--- src/rtl/fft_agu_if.sv ---
// fft_agu_if: controller/datapath bundle of the FFT address generation unit
interface fft_agu_if #(
  parameter int MAX_LOG2 = 10
);
  logic                              start;
  logic [$clog2(MAX_LOG2+1)-1:0]     log2_n;
  logic                              rd_valid;
  logic                              rd_ready;
  logic [MAX_LOG2-1:0]               rd_addr_a;
  logic [MAX_LOG2-1:0]               rd_addr_b;
  logic [MAX_LOG2-2:0]               tw_idx;
  logic [$clog2(MAX_LOG2)-1:0]       stage;
  logic                              bank_sel;
  logic                              wr_valid;
  logic [MAX_LOG2-1:0]               wr_addr_a;
  logic [MAX_LOG2-1:0]               wr_addr_b;
  logic                              wr_bank;
  logic                              busy;
  logic                              done;
  logic                              cfg_err;
  modport master (
    input  start, log2_n, rd_ready,
    output rd_valid, rd_addr_a, rd_addr_b, tw_idx, stage, bank_sel,
           wr_valid, wr_addr_a, wr_addr_b, wr_bank, busy, done, cfg_err
  );
  modport slave (
    output start, log2_n, rd_ready,
    input  rd_valid, rd_addr_a, rd_addr_b, tw_idx, stage, bank_sel,
           wr_valid, wr_addr_a, wr_addr_b, wr_bank, busy, done, cfg_err
  );
endinterface

--- src/rtl/fft_agu_pipelined.sv ---
// fft_agu_pipelined: radix-2 in-place FFT butterfly address generator; define FFT_AGU_BITREV_EN for bit-reversed stage-0 reads
module fft_agu_pipelined #(
  parameter int MAX_LOG2 = 10,
  parameter int BFLY_LAT = 4
) (
  input logic       clk,
  input logic       rst_n,
  fft_agu_if.master bus
);
  localparam int AW = MAX_LOG2;
  localparam int LW = $clog2(MAX_LOG2 + 1);
  localparam int SW = $clog2(MAX_LOG2);
  localparam int DW = $clog2(BFLY_LAT + 1);
  localparam logic [SW-1:0] TOP = SW'(MAX_LOG2 - 1);
  typedef enum logic [1:0] {IDLE, RUN, DRAIN, DONE} state_t;
  state_t state, state_n;
  logic [LW-1:0] n_q;
  logic [SW-1:0] stage;
  logic [AW-1:0] grp, j, stride, grp_last, nat_a, nat_b, out_a, out_b;
  logic [DW-1:0] dcnt;
  logic bank_sel, cfg_err, fire, last_j, last, legal, go, drain_end, more;
  logic [BFLY_LAT-1:0] dv, dbk;
  logic [BFLY_LAT-1:0][AW-1:0] da, db;
  assign legal     = bus.log2_n != '0 && bus.log2_n <= LW'(MAX_LOG2);
  assign go        = state == IDLE && bus.start;
  assign fire      = state == RUN && bus.rd_ready;
  assign stride    = AW'(1) << stage;
  assign grp_last  = (AW'(1) << (n_q - LW'(1) - LW'(stage))) - AW'(1);
  assign last_j    = j == stride - AW'(1);
  assign last      = last_j && grp == grp_last;
  assign more      = LW'(stage) < n_q - LW'(1);
  assign drain_end = state == DRAIN && dcnt == DW'(BFLY_LAT - 1);
  assign nat_a     = (grp << ((SW+1)'(stage) + (SW+1)'(1))) + j;
  assign nat_b     = nat_a + stride;
`ifdef FFT_AGU_BITREV_EN
  // reverse all AW bits, then drop the unused low bits to reverse over log2_n
  function automatic logic [AW-1:0] brev(input logic [AW-1:0] x, input logic [LW-1:0] n);
    logic [AW-1:0] r;
    for (int i = 0; i < AW; i++) r[i] = x[AW-1-i];
    return r >> (LW'(MAX_LOG2) - n);
  endfunction
  assign out_a = stage == '0 ? brev(nat_a, n_q) : nat_a;
  assign out_b = stage == '0 ? brev(nat_b, n_q) : nat_b;
`else
  assign out_a = nat_a;
  assign out_b = nat_b;
`endif
  always_ff @(posedge clk or negedge rst_n)
    if (!rst_n) state <= IDLE;
    else        state <= state_n;
  always_comb begin
    state_n = state;
    unique case (state)
      IDLE:  state_n = go && legal ? RUN : IDLE;
      RUN:   state_n = fire && last ? DRAIN : RUN;
      DRAIN: state_n = drain_end ? (more ? RUN : DONE) : DRAIN;
      DONE:  state_n = bus.start ? DONE : IDLE;
    endcase
  end
  always_ff @(posedge clk or negedge rst_n)
    if (!rst_n) begin
      n_q      <= '0;
      stage    <= '0;
      grp      <= '0;
      j        <= '0;
      bank_sel <= 1'b0;
      dcnt     <= '0;
      cfg_err  <= 1'b0;
    end else begin
      cfg_err <= go && !legal;
      dcnt    <= state == DRAIN ? dcnt + DW'(1) : '0;
      if (go && legal) begin
        n_q      <= bus.log2_n;
        stage    <= '0;
        grp      <= '0;
        j        <= '0;
        bank_sel <= 1'b0;
      end
      if (fire) begin
        j   <= last_j ? '0 : j + AW'(1);
        grp <= last_j ? grp + AW'(1) : grp;
      end
      if (drain_end && more) begin
        stage    <= stage + SW'(1);
        grp      <= '0;
        j        <= '0;
        bank_sel <= ~bank_sel;
      end
    end
  // write-side delay line shifts every cycle so stalls never stretch the butterfly latency
  always_ff @(posedge clk or negedge rst_n)
    if (!rst_n) begin
      dv  <= '0;
      dbk <= '0;
      da  <= '0;
      db  <= '0;
    end else begin
      dv[0]  <= fire;
      da[0]  <= fire ? nat_a : '0;
      db[0]  <= fire ? nat_b : '0;
      dbk[0] <= fire & ~bank_sel;
      for (int i = 1; i < BFLY_LAT; i++) begin
        dv[i]  <= dv[i-1];
        da[i]  <= da[i-1];
        db[i]  <= db[i-1];
        dbk[i] <= dbk[i-1];
      end
    end
  assign bus.rd_valid  = state == RUN;
  assign bus.rd_addr_a = state == RUN ? out_a : '0;
  assign bus.rd_addr_b = state == RUN ? out_b : '0;
  assign bus.tw_idx    = state == RUN ? (AW-1)'(j << (TOP - stage)) : '0;
  assign bus.stage     = stage;
  assign bus.bank_sel  = bank_sel;
  assign bus.wr_valid  = dv[BFLY_LAT-1];
  assign bus.wr_addr_a = da[BFLY_LAT-1];
  assign bus.wr_addr_b = db[BFLY_LAT-1];
  assign bus.wr_bank   = dbk[BFLY_LAT-1];
  assign bus.busy      = state == RUN || state == DRAIN;
  assign bus.done      = state == DONE;
  assign bus.cfg_err   = cfg_err;
endmodule

--- src/flat_wrapper.sv ---
// flat-port wrapper written by rule: the top's interface ports become plain ports
module fft_agu_pipelined_flat 
#(
  parameter int MAX_LOG2 = 10,
  parameter int BFLY_LAT = 4
)
  (clk, rst_n, bus_start, bus_log2_n, bus_rd_ready, bus_rd_valid, bus_rd_addr_a, bus_rd_addr_b, bus_tw_idx, bus_stage, bus_bank_sel, bus_wr_valid, bus_wr_addr_a, bus_wr_addr_b, bus_wr_bank, bus_busy, bus_done, bus_cfg_err);
  fft_agu_if #(.MAX_LOG2(MAX_LOG2)) bus_i ();
  input logic clk;
  input logic rst_n;
  input wire logic [$bits(bus_i.start)-1:0] bus_start;
  input wire logic [$bits(bus_i.log2_n)-1:0] bus_log2_n;
  input wire logic [$bits(bus_i.rd_ready)-1:0] bus_rd_ready;
  output wire logic [$bits(bus_i.rd_valid)-1:0] bus_rd_valid;
  output wire logic [$bits(bus_i.rd_addr_a)-1:0] bus_rd_addr_a;
  output wire logic [$bits(bus_i.rd_addr_b)-1:0] bus_rd_addr_b;
  output wire logic [$bits(bus_i.tw_idx)-1:0] bus_tw_idx;
  output wire logic [$bits(bus_i.stage)-1:0] bus_stage;
  output wire logic [$bits(bus_i.bank_sel)-1:0] bus_bank_sel;
  output wire logic [$bits(bus_i.wr_valid)-1:0] bus_wr_valid;
  output wire logic [$bits(bus_i.wr_addr_a)-1:0] bus_wr_addr_a;
  output wire logic [$bits(bus_i.wr_addr_b)-1:0] bus_wr_addr_b;
  output wire logic [$bits(bus_i.wr_bank)-1:0] bus_wr_bank;
  output wire logic [$bits(bus_i.busy)-1:0] bus_busy;
  output wire logic [$bits(bus_i.done)-1:0] bus_done;
  output wire logic [$bits(bus_i.cfg_err)-1:0] bus_cfg_err;
  assign bus_i.start = bus_start;
  assign bus_i.log2_n = bus_log2_n;
  assign bus_i.rd_ready = bus_rd_ready;
  assign bus_rd_valid = bus_i.rd_valid;
  assign bus_rd_addr_a = bus_i.rd_addr_a;
  assign bus_rd_addr_b = bus_i.rd_addr_b;
  assign bus_tw_idx = bus_i.tw_idx;
  assign bus_stage = bus_i.stage;
  assign bus_bank_sel = bus_i.bank_sel;
  assign bus_wr_valid = bus_i.wr_valid;
  assign bus_wr_addr_a = bus_i.wr_addr_a;
  assign bus_wr_addr_b = bus_i.wr_addr_b;
  assign bus_wr_bank = bus_i.wr_bank;
  assign bus_busy = bus_i.busy;
  assign bus_done = bus_i.done;
  assign bus_cfg_err = bus_i.cfg_err;
  fft_agu_pipelined #(.MAX_LOG2(MAX_LOG2), .BFLY_LAT(BFLY_LAT)) u_core (.clk(clk), .rst_n(rst_n), .bus(bus_i));
endmodule
--- config.mk ---
export PLATFORM = asap7
export DESIGN_NAME = fft_agu_pipelined_flat
export DESIGN_NICKNAME = d
export VERILOG_FILES = /design/src/rtl/fft_agu_if.sv /design/src/rtl/fft_agu_pipelined.sv /design/src/flat_wrapper.sv
export SDC_FILE = /design/constraint.sdc
export NUM_CORES = 1
export LEC_CHECK = 0
export CORE_MARGIN = 0.75
export CORE_UTILIZATION = 50
export CORNER = TC
export DETAILED_ROUTE_END_ITERATION = 8
export DONT_BUFFER_PORTS = 1
export GPL_TIMING_DRIVEN = 0
export PLACE_DENSITY = 0.72
export SYNTH_ARGS = -nofsm -noshare
export SYNTH_HDL_FRONTEND = slang
export SYNTH_SLANG_ARGS = --single-unit
--- constraint.sdc ---
# times in ps, capacitances in fF
create_clock -name clk -period 1570 [get_ports clk]
set_clock_uncertainty 20 [all_clocks]
set_input_delay 314 -clock clk [delete_from_list [all_inputs] [get_ports clk]]
set_output_delay 314 -clock clk [all_outputs]
set_load 10 [all_outputs]
# Word-level counts from Yosys, hierarchy flattened
# Index checks and enable logic that the tools add are counted.
[totals]
in_bits = 8
regBits = 123
wordCells = 84
output_inout_bits = 60
[classes]
bitwise = 2
n_addsub = 12
n_eq_ne = 7
magnitude_cmp = 2
n_shift = 4
mux = 23
reduce_logical = 16
[op_table]
columns = ["op", "count"]
rows = [
  ["10-bit two-way mux", 11],
  ["10-bit by 1-bit adder with 10-bit output (second input constant)", 2],
  ["10-bit adder", 2],
  ["10-bit == test", 2],
  ["1-bit by 4-bit << shifter with 10-bit output (first input constant)", 2],
  ["10-bit by 4-bit << shifter with 9-bit output", 1],
  ["10-bit by 5-bit << shifter with 10-bit output", 1],
  ["10-bit by 1-bit subtractor with 10-bit output (second input constant)", 1],
  ["10-bit by 2-bit subtractor with 10-bit output (second input constant)", 1],
  ["1-bit logical AND", 9],
  ["9-bit two-way mux", 1],
  ["2-bit two-way mux", 4],
  ["4-bit two-way mux", 2],
  ["2-bit case mux with 4 select lines", 1],
  ["4-bit by 1-bit adder with 5-bit output (second input constant)", 1],
  ["4-bit by 1-bit adder with 4-bit output (second input constant)", 1],
  ["2-bit == test (second input constant)", 2],
  ["4-bit less-or-equal comparator (second input constant)", 1],
  ["4-bit < comparator", 1],
  ["4-bit nonzero test", 1],
  ["4-bit by 1-bit subtractor with 4-bit output (second input constant)", 1],
  ["4-bit subtractor", 1],
  ["4-bit subtractor (first input constant)", 1],
  ["3-bit by 1-bit adder with 3-bit output (second input constant)", 1],
  ["other kinds (13)", 15],
]

# Longest topological paths before layout
# Gate-level depths: netlist (run 1).
[depth]
word_depth = 9
ltp_mapped = 20
ltp_nobuf = 15

# Worst setup path after synthesis (run 1)
# No wires, ideal clock.
[synth_timing]
kind = "reg-to-output"
start = "register u_core.stage[0], in the netlist u_core.bus.stage[0]"
end = "output port bus_rd_addr_b[7]"
slack_ps = 721.3
required_ps = 1236.0
arrival_time_ps = 514.7
n_path_buf = 3
stages_incl_launch_ff = 18
cell_sequence = "DFFASRHQNx1 > BUFx4f > BUFx4f > BUFx3 > OA21x2 > OA211x2 > OA31x2 > NOR2x1 > FAx1 > INVx1 > FAx1 > INVx1 > FAx1 > INVx1 > MAJx2 > MAJx2 > XOR2x2 > AND2x2"
[synth_between]
elab_chain_cells = 5
word_cells_on_any_way = 6
cone_classes = "3 x add/sub; 2 x shift; 1 x mux"
[synth_lines]
columns = ["item", "line", "rtl"]
rows = [
  ["start: declaration", "fft_agu_pipelined.sv:18", "logic [SW-1:0] stage;"],
  ["start signal: assignment", "fft_agu_pipelined.sv:84", "stage <= stage + SW'(1);"],
  ["4-bit by 1-bit adder with 5-bit output", "fft_agu_pipelined.sv:33", "assign nat_a = (grp << ((SW+1)'(stage) + (SW+1)'(1))) + j;"],
  ["10-bit by 5-bit << shifter with 10-bit output", "fft_agu_pipelined.sv:33", ""],
  ["10-bit adder", "fft_agu_pipelined.sv:33", ""],
  ["10-bit adder *", "fft_agu_pipelined.sv:34", "assign nat_b = nat_a + stride;"],
  ["10-bit two-way mux *", "fft_agu_pipelined.sv:111", "assign bus.rd_addr_b = state == RUN ? out_b : '0;"],
  ["end: declaration", "flat_wrapper.sv:16", "output wire logic [$bits(bus_i.rd_addr_b)-1:0] bus_rd_addr_b;"],
]
# Mark *: on every way between the ends. The rest lies on a longest branch, timed or not.

# Final worst setup path (run 1)
# Same ends and word-level chain as after synthesis.

==> results of run 1 <==
-- cell families (layout without fill, tap and decap cells) --
family,after synthesis,after routing,synth area share
buf+inv,203,235,0.103
simple gates,276,276,0.224
fa+ha+maj,10,10,0.0159
flops,123,123,0.408
compound gates,187,187,0.200
xor+xnor,35,35,0.0493
other cells,1,123,0.000382
-- synthesized netlist by cell type, types with 3 or more instances --
| master | count | area (sq um) |
|---|---|---|
| AND2x2 | 72 | 6.30 |
| AND3x1 | 38 | 3.32 |
| AND4x1 | 8 | 0.816 |
| AO211x2 | 6 | 1.40 |
| AO21x1 | 56 | 4.90 |
| AO221x1 | 7 | 1.02 |
| AO31x2 | 7 | 1.63 |
| AO32x1 | 9 | 1.05 |
| AOI211x1 | 5 | 0.875 |
| AOI21x1 | 9 | 1.05 |
| AOI22x1 | 6 | 0.875 |
| BUFx2 | 45 | 3.28 |
| BUFx3 | 4 | 0.350 |
| BUFx4f | 6 | 0.700 |
| BUFx6f | 3 | 0.437 |
| BUFx8 | 3 | 0.525 |
| DFFASRHQNx1 | 123 | 46.6 |
| FAx1 | 7 | 1.43 |
| INVx1 | 138 | 6.04 |
| INVx2 | 3 | 0.175 |
| MAJx2 | 3 | 0.394 |
| NAND2x1 | 40 | 3.50 |
| NAND3x1 | 5 | 0.802 |
| NOR2x1 | 40 | 3.50 |
| NOR3x1 | 6 | 0.962 |
| OA211x2 | 22 | 2.57 |
| OA21x2 | 33 | 3.37 |
| OA31x2 | 6 | 1.31 |
| OAI21x1 | 13 | 1.52 |
| OR2x2 | 14 | 1.22 |
| OR2x4 | 4 | 0.467 |
| OR3x1 | 32 | 2.80 |
| OR4x1 | 9 | 0.919 |
| XNOR2x2 | 26 | 4.17 |
| XOR2x2 | 7 | 1.12 |
-- worst max-delay path, delay by kind of cell (launching register included) --
| family | cells | cell delay [ps] |
|---|---|---|
| buffers and inverters | 7 | 204 |
| AND/OR/NAND/NOR | 4 | 117 |
| flip-flops | 1 | 62 |
| XOR/XNOR | 1 | 34 |
| adder cells (fa/ha/maj) | 5 | 139 |
-- final cells by class --
| cell class | count | share of cell area |
|---|---|---|
| Buffer | 62 | 0.0433 |
| Multi-Input combinational cell | 508 | 0.436 |
| Sequential cell | 123 | 0.363 |
| Clock inverter | 11 | 0.0110 |
| Tap cell | 110 | 0.0250 |
| Inverter | 141 | 0.0484 |
| Clock buffer | 21 | 0.0319 |
| Tie cell | 123 | 0.0419 |
-- power breakdown --
| group | leakage (nW) | internal [mW] | total [mW] | switching [mW] |
|---|---|---|---|---|
| clock network | 7.23 | 0.0570 | 0.0987 | 0.0418 |
| logic | 74.7 | 0.0912 | 0.249 | 0.158 |
| registers | 18.8 | 0.106 | 0.118 | 0.0114 |
| total | 101 | 0.254 | 0.465 | 0.211 |
-- flip-flops by register name, indices dropped and copies added, names as in the netlist --
name and flops:
u_core.dcnt 3, u_core.da 30, u_core.state 2, u_core.bus.wr_addr_a 10, u_core.bus.cfg_err 1, u_core.j 10, u_core.n_q 4, u_core.grp 10
u_core.dbk 4, u_core.bus.stage 4, u_core.db 30, u_core.bus.bank_sel 1, u_core.bus.wr_addr_b 10, u_core.dv 4
-- routing by layer --
| layer | up-vias | routed length, um |
|---|---|---|
| M1 | 2875 | - |
| M2 | 4403 | 799 |
| M3 | 530 | 1190 |
| M4 | 65 | 281 |
| M5 | 0 | 57 |
| M6 | 0 | 0 |
| M7 | - | 0 |
-- cells in the final DEF, fill, tap and decap left out, drive strengths merged --
cell,instances
AND2,73
AND3,38
AND4,8
AND5,2
AO21,56
AO211,6
AO22,1
AO221,7
AO31,7
AO32,9
AO33,2
AOI21,9
AOI211,5
AOI22,6
AOI221,2
BUF,83
CKINVDC,2
DFFASRHQN,123
FA,7
INV,150
MAJ,3
NAND2,41
NAND3,5
NOR2,40
NOR3,6
OA21,33
OA211,22
OA222,1
OA31,6
OA33,1
OAI21,13
OAI22,1
OR2,18
OR3,34
OR4,10
OR5,1
TIEHI,123
XNOR2,28
XOR2,7
-- path summary, 6_finish.rpt --
check                                                     start                         to  slack [ps]  cells after the start
max in group asynchronous                                 rst_n     u_core.da[9]$_DFF_PN0_        1255                      0
worst min register to register           u_core.da[7]$_DFF_PN0_    u_core.da[17]$_DFF_PN0_          18                      1
min in group asynchronous                                 rst_n  u_core.grp[3]$_DFFE_PN0P_         189                      0
worst max register to register  u_core.bus.stage[0]$_DFFE_PN0P_  u_core.grp[9]$_DFFE_PN0P_         784                     17
worst max-delay path            u_core.bus.stage[0]$_DFFE_PN0P_           bus_rd_addr_b[7]         584                     17
worst min-delay path                     u_core.da[7]$_DFF_PN0_    u_core.da[17]$_DFF_PN0_          18                      1
-- stage by stage --
stage | instances | utilization
after global placement | 1067 | 0.549
after CTS | 1099 | 0.574
after detailed placement | 1067 | 0.549
after global routing | 1099 | 0.574
after floorplan | 957 | -
final | 1099 | 0.574
==> results by group, run 1 <==
STA
  • Fin. Hold Viols: 0
  • Worst-margin pin slew: 265 ps
  • Fin crit period: 986 ps
  • Final setup viols: 0
  • Total negative setup slack: 0 ps
  • Max Freq: 1010 MHz
  • Hold_ws: 18.2 ps
  • Unrepaired setup endpoints after global routing: no
  • Fin worst setup slack: 584 ps
  • Tcrit/Tclk final: 0.628
  • Slew headroom: 0.172
  • Slew Limit Fails: 0

Global route
  • M4 usage: 0.0333
  • GRT Max-Usage Layer: M2
  • M3 usage: 0.215
  • GR Util M2: 0.232
  • GRT Util Overall: 0.103
  • Vias in the first global route: 7,029
  • Largest net degree at the start of global routing: 124
  • First-pass GRT wire length: ~3600 um
  • GR Overflow Total: 0

Synth
  • Distinct cells, synth: 50
  • Sequential share of the synthesized area: 0.408
  • Async S/R FF share, synth: 1.00
  • Yosys Warn Count: 1
  • Synth Flop Type: DFFASRHQNx1
  • Number of synthesized register bits: 123
  • Mean Syn Cell Area: 0.137 sq um
  • Cells after synthesis: 835
  • Synthesized area: 114 sq um

Die
  • Io pins: 68
  • Die area: 276 sq um
  • Placement Rows: 55
  • Core area: around 220 sq um
  • Die Wd: 16.6 um
  • Starting density of the core: 0.511
  • Die Span Y: ~17 um

Routing
  • DR DRC count: 0
  • Drt via density: about 7
  • DRT iter0 DRCs: 266
  • Drt wl/cell: 2.11 um
  • Detail Route Antenna Nets: 0
  • DRT Wirelength: 2320 um
  • Via count: 7,873
  • Drt pass-1 iters: 4

CTS
  • Clock latency on the worst-skew pair: 84 ps
  • Worst-path clk slew: between 15 and 20 ps
  • Max Root-Sink Buffers: 2
  • TritonCTS clock tree: done
  • # H-tree levels: 4
  • CTS Root Cell: BUFx4
  • Post-cts repair resize count: 0
  • Setup bufs post-CTS: 0
  • Hold-fix buffers, CTS: 0
  • CTS sink cnt: 123
  • Cts bufs inserted: 17

Pwr
  • Pleak: 101 nW
  • Max VDD drop: 1530 uV
  • Power Dens Cells: 3620 mW/mm^2
  • PnR Total Power: 0.465 mW

Layout
  • Final Instance Area: approximately 130 sq um
  • Number of diodes: 0
  • Layout Nets: 991
  • Multi-input gate area: 55.9 sq um
  • Area Growth Syn to Fin: 12.3%
  • Fill cells: ~1,200
  • Share of cells above drive strength 1: 0.309
  • Seq. cell area: roughly 47 sq um

Placed design
  • Detailed placer's ending HPWL: 1710 um
  • Post-DP Area: 123 sq um
  • Placer's final routability congestion estimate: 0.623
  • Port-buffer cells: 0
  • Worst slack at placement: slightly below 700 ps

Worst hold path
  • Hold Crit Class: flip-flop to flip-flop

Setup path
  • Critical path cell sequence: BUFx4f -> BUFx4f -> BUFx3 -> BUFx2 -> NAND2x1 -> AND3x1 -> AND2x2 -> FAx1 -> INVx1 -> FAx1 -> INVx1 -> FAx1 -> INVx1 -> MAJx2 -> MAJx2 -> XOR2x2 -> AND2x2
  • Crit end category: primary output
  • Startpoint Class: flip-flop
  • Worst EP required: 1236 ps
  • Worst-path maximum fanout: 10
  • Setup CP Type: flip-flop to primary output
  • WP data arrival: 652 ps
  • CP max-delay cell: DFFASRHQNx1
  • Crit-path max cell delay: 62 ps

Job
  • Max Cap Viol: 0

Outcome
  • Status: completed
Power figures use the tool's default switching activity.
==> run 2, diff against run 1 <==
PLACE_DENSITY = 0.74   (was 0.72)
clock period = 830 ps   (was 1570 ps; I/O delays follow)
==> results by group, run 2 (synthesis results as in run 1) <==
Global route
  • First-pass GRT wire length: 3630 um (-0.30%)
  • GR Overflow Total: 0 (unchanged)
  • Vias in the first global route: 7,085 (+0.80%)
  • Largest net degree at the start of global routing: 124 (unchanged)
  • GRT Util Overall: 0.103 (-0.000608)

Routing
  • Via count: 7,852 (-0.27%)
  • Drt wl/cell: 2.08 um (-1.4%)
  • M3 wire len: 1190 um (+0.25%)
  • Detail Route Antenna Nets: 0 (unchanged)
  • DR DRC count: 0 (unchanged)
  • WL M4: 292 um (+3.9%)
  • M2 WL: 759 um (-5.0%)
  • Drt pass-1 iters: 4 (unchanged)
  • DRT Wirelength: 2290 um (-1.3%)
  • DRT iter0 DRCs: 246 (-7.5%)
  • Drt via density: 7.14 (-0.36%)
  • Uppermost layer routed: M7

Pwr
  • Max VDD drop: 2520 uV (+65%)
  • PnR Total Power: 0.885 mW (+90%)
  • Pleak: 101 nW (+0.60%)
  • Power Dens Cells: 6860 mW/mm^2 (+89%)

Job
  • Max Cap Viol: 0 (unchanged)

Setup path
  • Setup CP Type: flip-flop to primary output
  • Crit-path max cell delay: 63 ps (about the same)
  • WP data arrival: 623 ps (-29 ps)
  • Worst Reg-to-Reg Cells: 17 (unchanged)
  • FF-to-FF setup slack: 70 ps (-714 ps)
  • RR Startpoint: u_core.bus.stage[0]$_DFFE_PN0P_
  • Worst EP required: 644 ps (-592 ps)
  • Worst-path maximum fanout: 10 (unchanged)
  • Critical path cell sequence: BUFx4f -> BUFx4f -> BUFx6f -> OA21x2 -> OR4x1 -> AND4x1 -> NOR2x1 -> FAx1 -> INVx1 -> FAx1 -> INVx1 -> FAx1 -> INVx1 -> MAJx2 -> MAJx2 -> XOR2x2 -> AND2x4
  • Crit end category: primary output
  • CP max-delay cell: DFFASRHQNx1
  • CP startpoint: u_core.bus.stage[0]$_DFFE_PN0P_
  • Startpoint Class: flip-flop
  • Reg2reg end: u_core.grp[9]$_DFFE_PN0P_

Die
  • Core area: 224 sq um (unchanged)
  • Die Span Y: 16.6 um (unchanged)
  • Die Wd: 16.6 um (unchanged)
  • Starting density of the core: 0.511 (unchanged)
  • Io pins: 68 (unchanged)
  • Placement Rows: 55 (unchanged)
  • Die area: 276 sq um (unchanged)

STA
  • Hold_ws: 20.0 ps (+1.79 ps)
  • Fin. Hold Viols: 0 (unchanged)
  • Slew headroom: 0.320 (+0.148)
  • Slew Limit Fails: 0 (unchanged)
  • Max Freq: 1240 MHz
  • Final setup viols: 0 (unchanged)
  • Fin crit period: approximately 810 ps
  • Worst-margin pin slew: 218 ps (-47.5 ps)
  • Unrepaired setup endpoints after global routing: no
  • Tcrit/Tclk final: 0.975
  • Total negative setup slack: 0 ps (unchanged)

Layout
  • Final Util: 0.576 (+0.00228)
  • Most common cell after layout, fill and taps aside: INVx1
  • Area Growth Syn to Fin: 12.7%
  • Share of cells above drive strength 1: 0.313 (+0.00373)
  • Number of diodes: 0 (unchanged)
  • Non-filler cells, final: 1,100 (+0.091%)
  • Layout Nets: 992 (+0.10%)
  • Commonest cells after routing, fill and taps aside: 137 x INVx1, 123 x DFFASRHQNx1, 123 x TIEHIx1
  • Largest regs: u_core.da (30), u_core.db (30)

CTS
  • Clock latency on the worst-skew pair: 92 ps (+7 ps)
  • # H-tree levels: 4 (unchanged)
  • CTS sink cnt: 123 (unchanged)
  • CTS Root Cell: BUFx4
  • TritonCTS clock tree: done
  • Cts bufs inserted: 17 (unchanged)
  • Worst-path clk slew: 17 ps (about the same)
  • Max Root-Sink Buffers: 2 (unchanged)

Worst hold path
  • Min-delay src: u_core.db[28]$_DFF_PN0_
  • Hold Path Depth: 1 (unchanged)
  • Hold Crit Endpoint: u_core.bus.wr_addr_b[8]$_DFF_PN0_
  • Hold Crit Class: flip-flop to flip-flop

Placed design
  • Placer's final routability congestion estimate: 0.630 (+1.1%)
  • Detailed placer's ending HPWL: 1700 um (-0.60%)
  • Port-buffer cells: 0 (unchanged)
  • Dpl cells: 1,067 (unchanged)

Outcome
  • Status: completed
==> run 2: changes by cell type in the layout (fill, tap and decap cells not counted), sizes merged <==
cell	before	now
CKINVDC	2	3
INV	150	151
BUF	83	82
==> run 2: worst max-delay path, delay by kind of cell (launching register included) <==
kind,cells,cell delay [ps]
adders and majority gates,5,140
buffers and inverters,6,153
xor gates and xnor gates,1,35
DFF,1,63
and+or+nand+nor,4,105
AOI/OAI and AO/OA,1,26
==> run 2: routing by layer <==
metal	vias up	track usage
M1	2878	-
M2	4348	0.219
M3	559	0.220
M4	59	0.0394
M5	4	0.0215
M6	4	0
M7	-	0
==> run 2: power by group <==
group | total [mW] | internal, mW | switching [mW] | leakage (nW)
Combinational | 0.475 | 0.176 | 0.299 | 75.3
Sequential | 0.222 | 0.201 | 0.0216 | 18.8
Clock | 0.187 | 0.104 | 0.0838 | 7.23
==> run 2: how the worst max path moves through the flow <==
stage / to / slack, ps / cells after the start
floorplan: bus_rd_addr_b[7] / 129 / 17
global placement: u_core.grp[9]$_DFFE_PN0P_ / 72 / 17
detailed placement: u_core.grp[9]$_DFFE_PN0P_ / 67 / 17
CTS: bus_rd_addr_b[7] / 0.6 / 17
global route: bus_rd_addr_b[7] / 3 / 17
finish: bus_rd_addr_b[7] / 21 / 17
==> run 2: stage by stage <==
| step | instance area (sq um) | worst slack (ps) |
|---|---|---|
| floorplan | 120 | 129 |
| global placement | 123 | 72.4 |
| detailed placement | 123 | 66.7 |
| CTS | 129 | 0.579 |
| global route | 129 | 3.18 |
| finish | 129 | 20.8 |
==> run 2: repair_timing <==
action                     in CTS  in global routing
gates resized for setup         1                  8
setup buffers                   0                  2
setup endpoints to repair       1                  3
hold buffers                    0                  0
pin swaps                       0                  2
==> run 2: final cells by class <==
type                            count  area (sq um)
Fill cell                        1150          94.8
Multi-Input combinational cell    508          56.1
Sequential cell                   123          46.6
Inverter                          141          6.24
Buffer                             61          5.54
Tie cell                          123          5.38
Clock buffer                       19          3.78
Tap cell                          110          3.21
Clock inverter                     13          1.92
Timing Repair Buffer                2         0.175
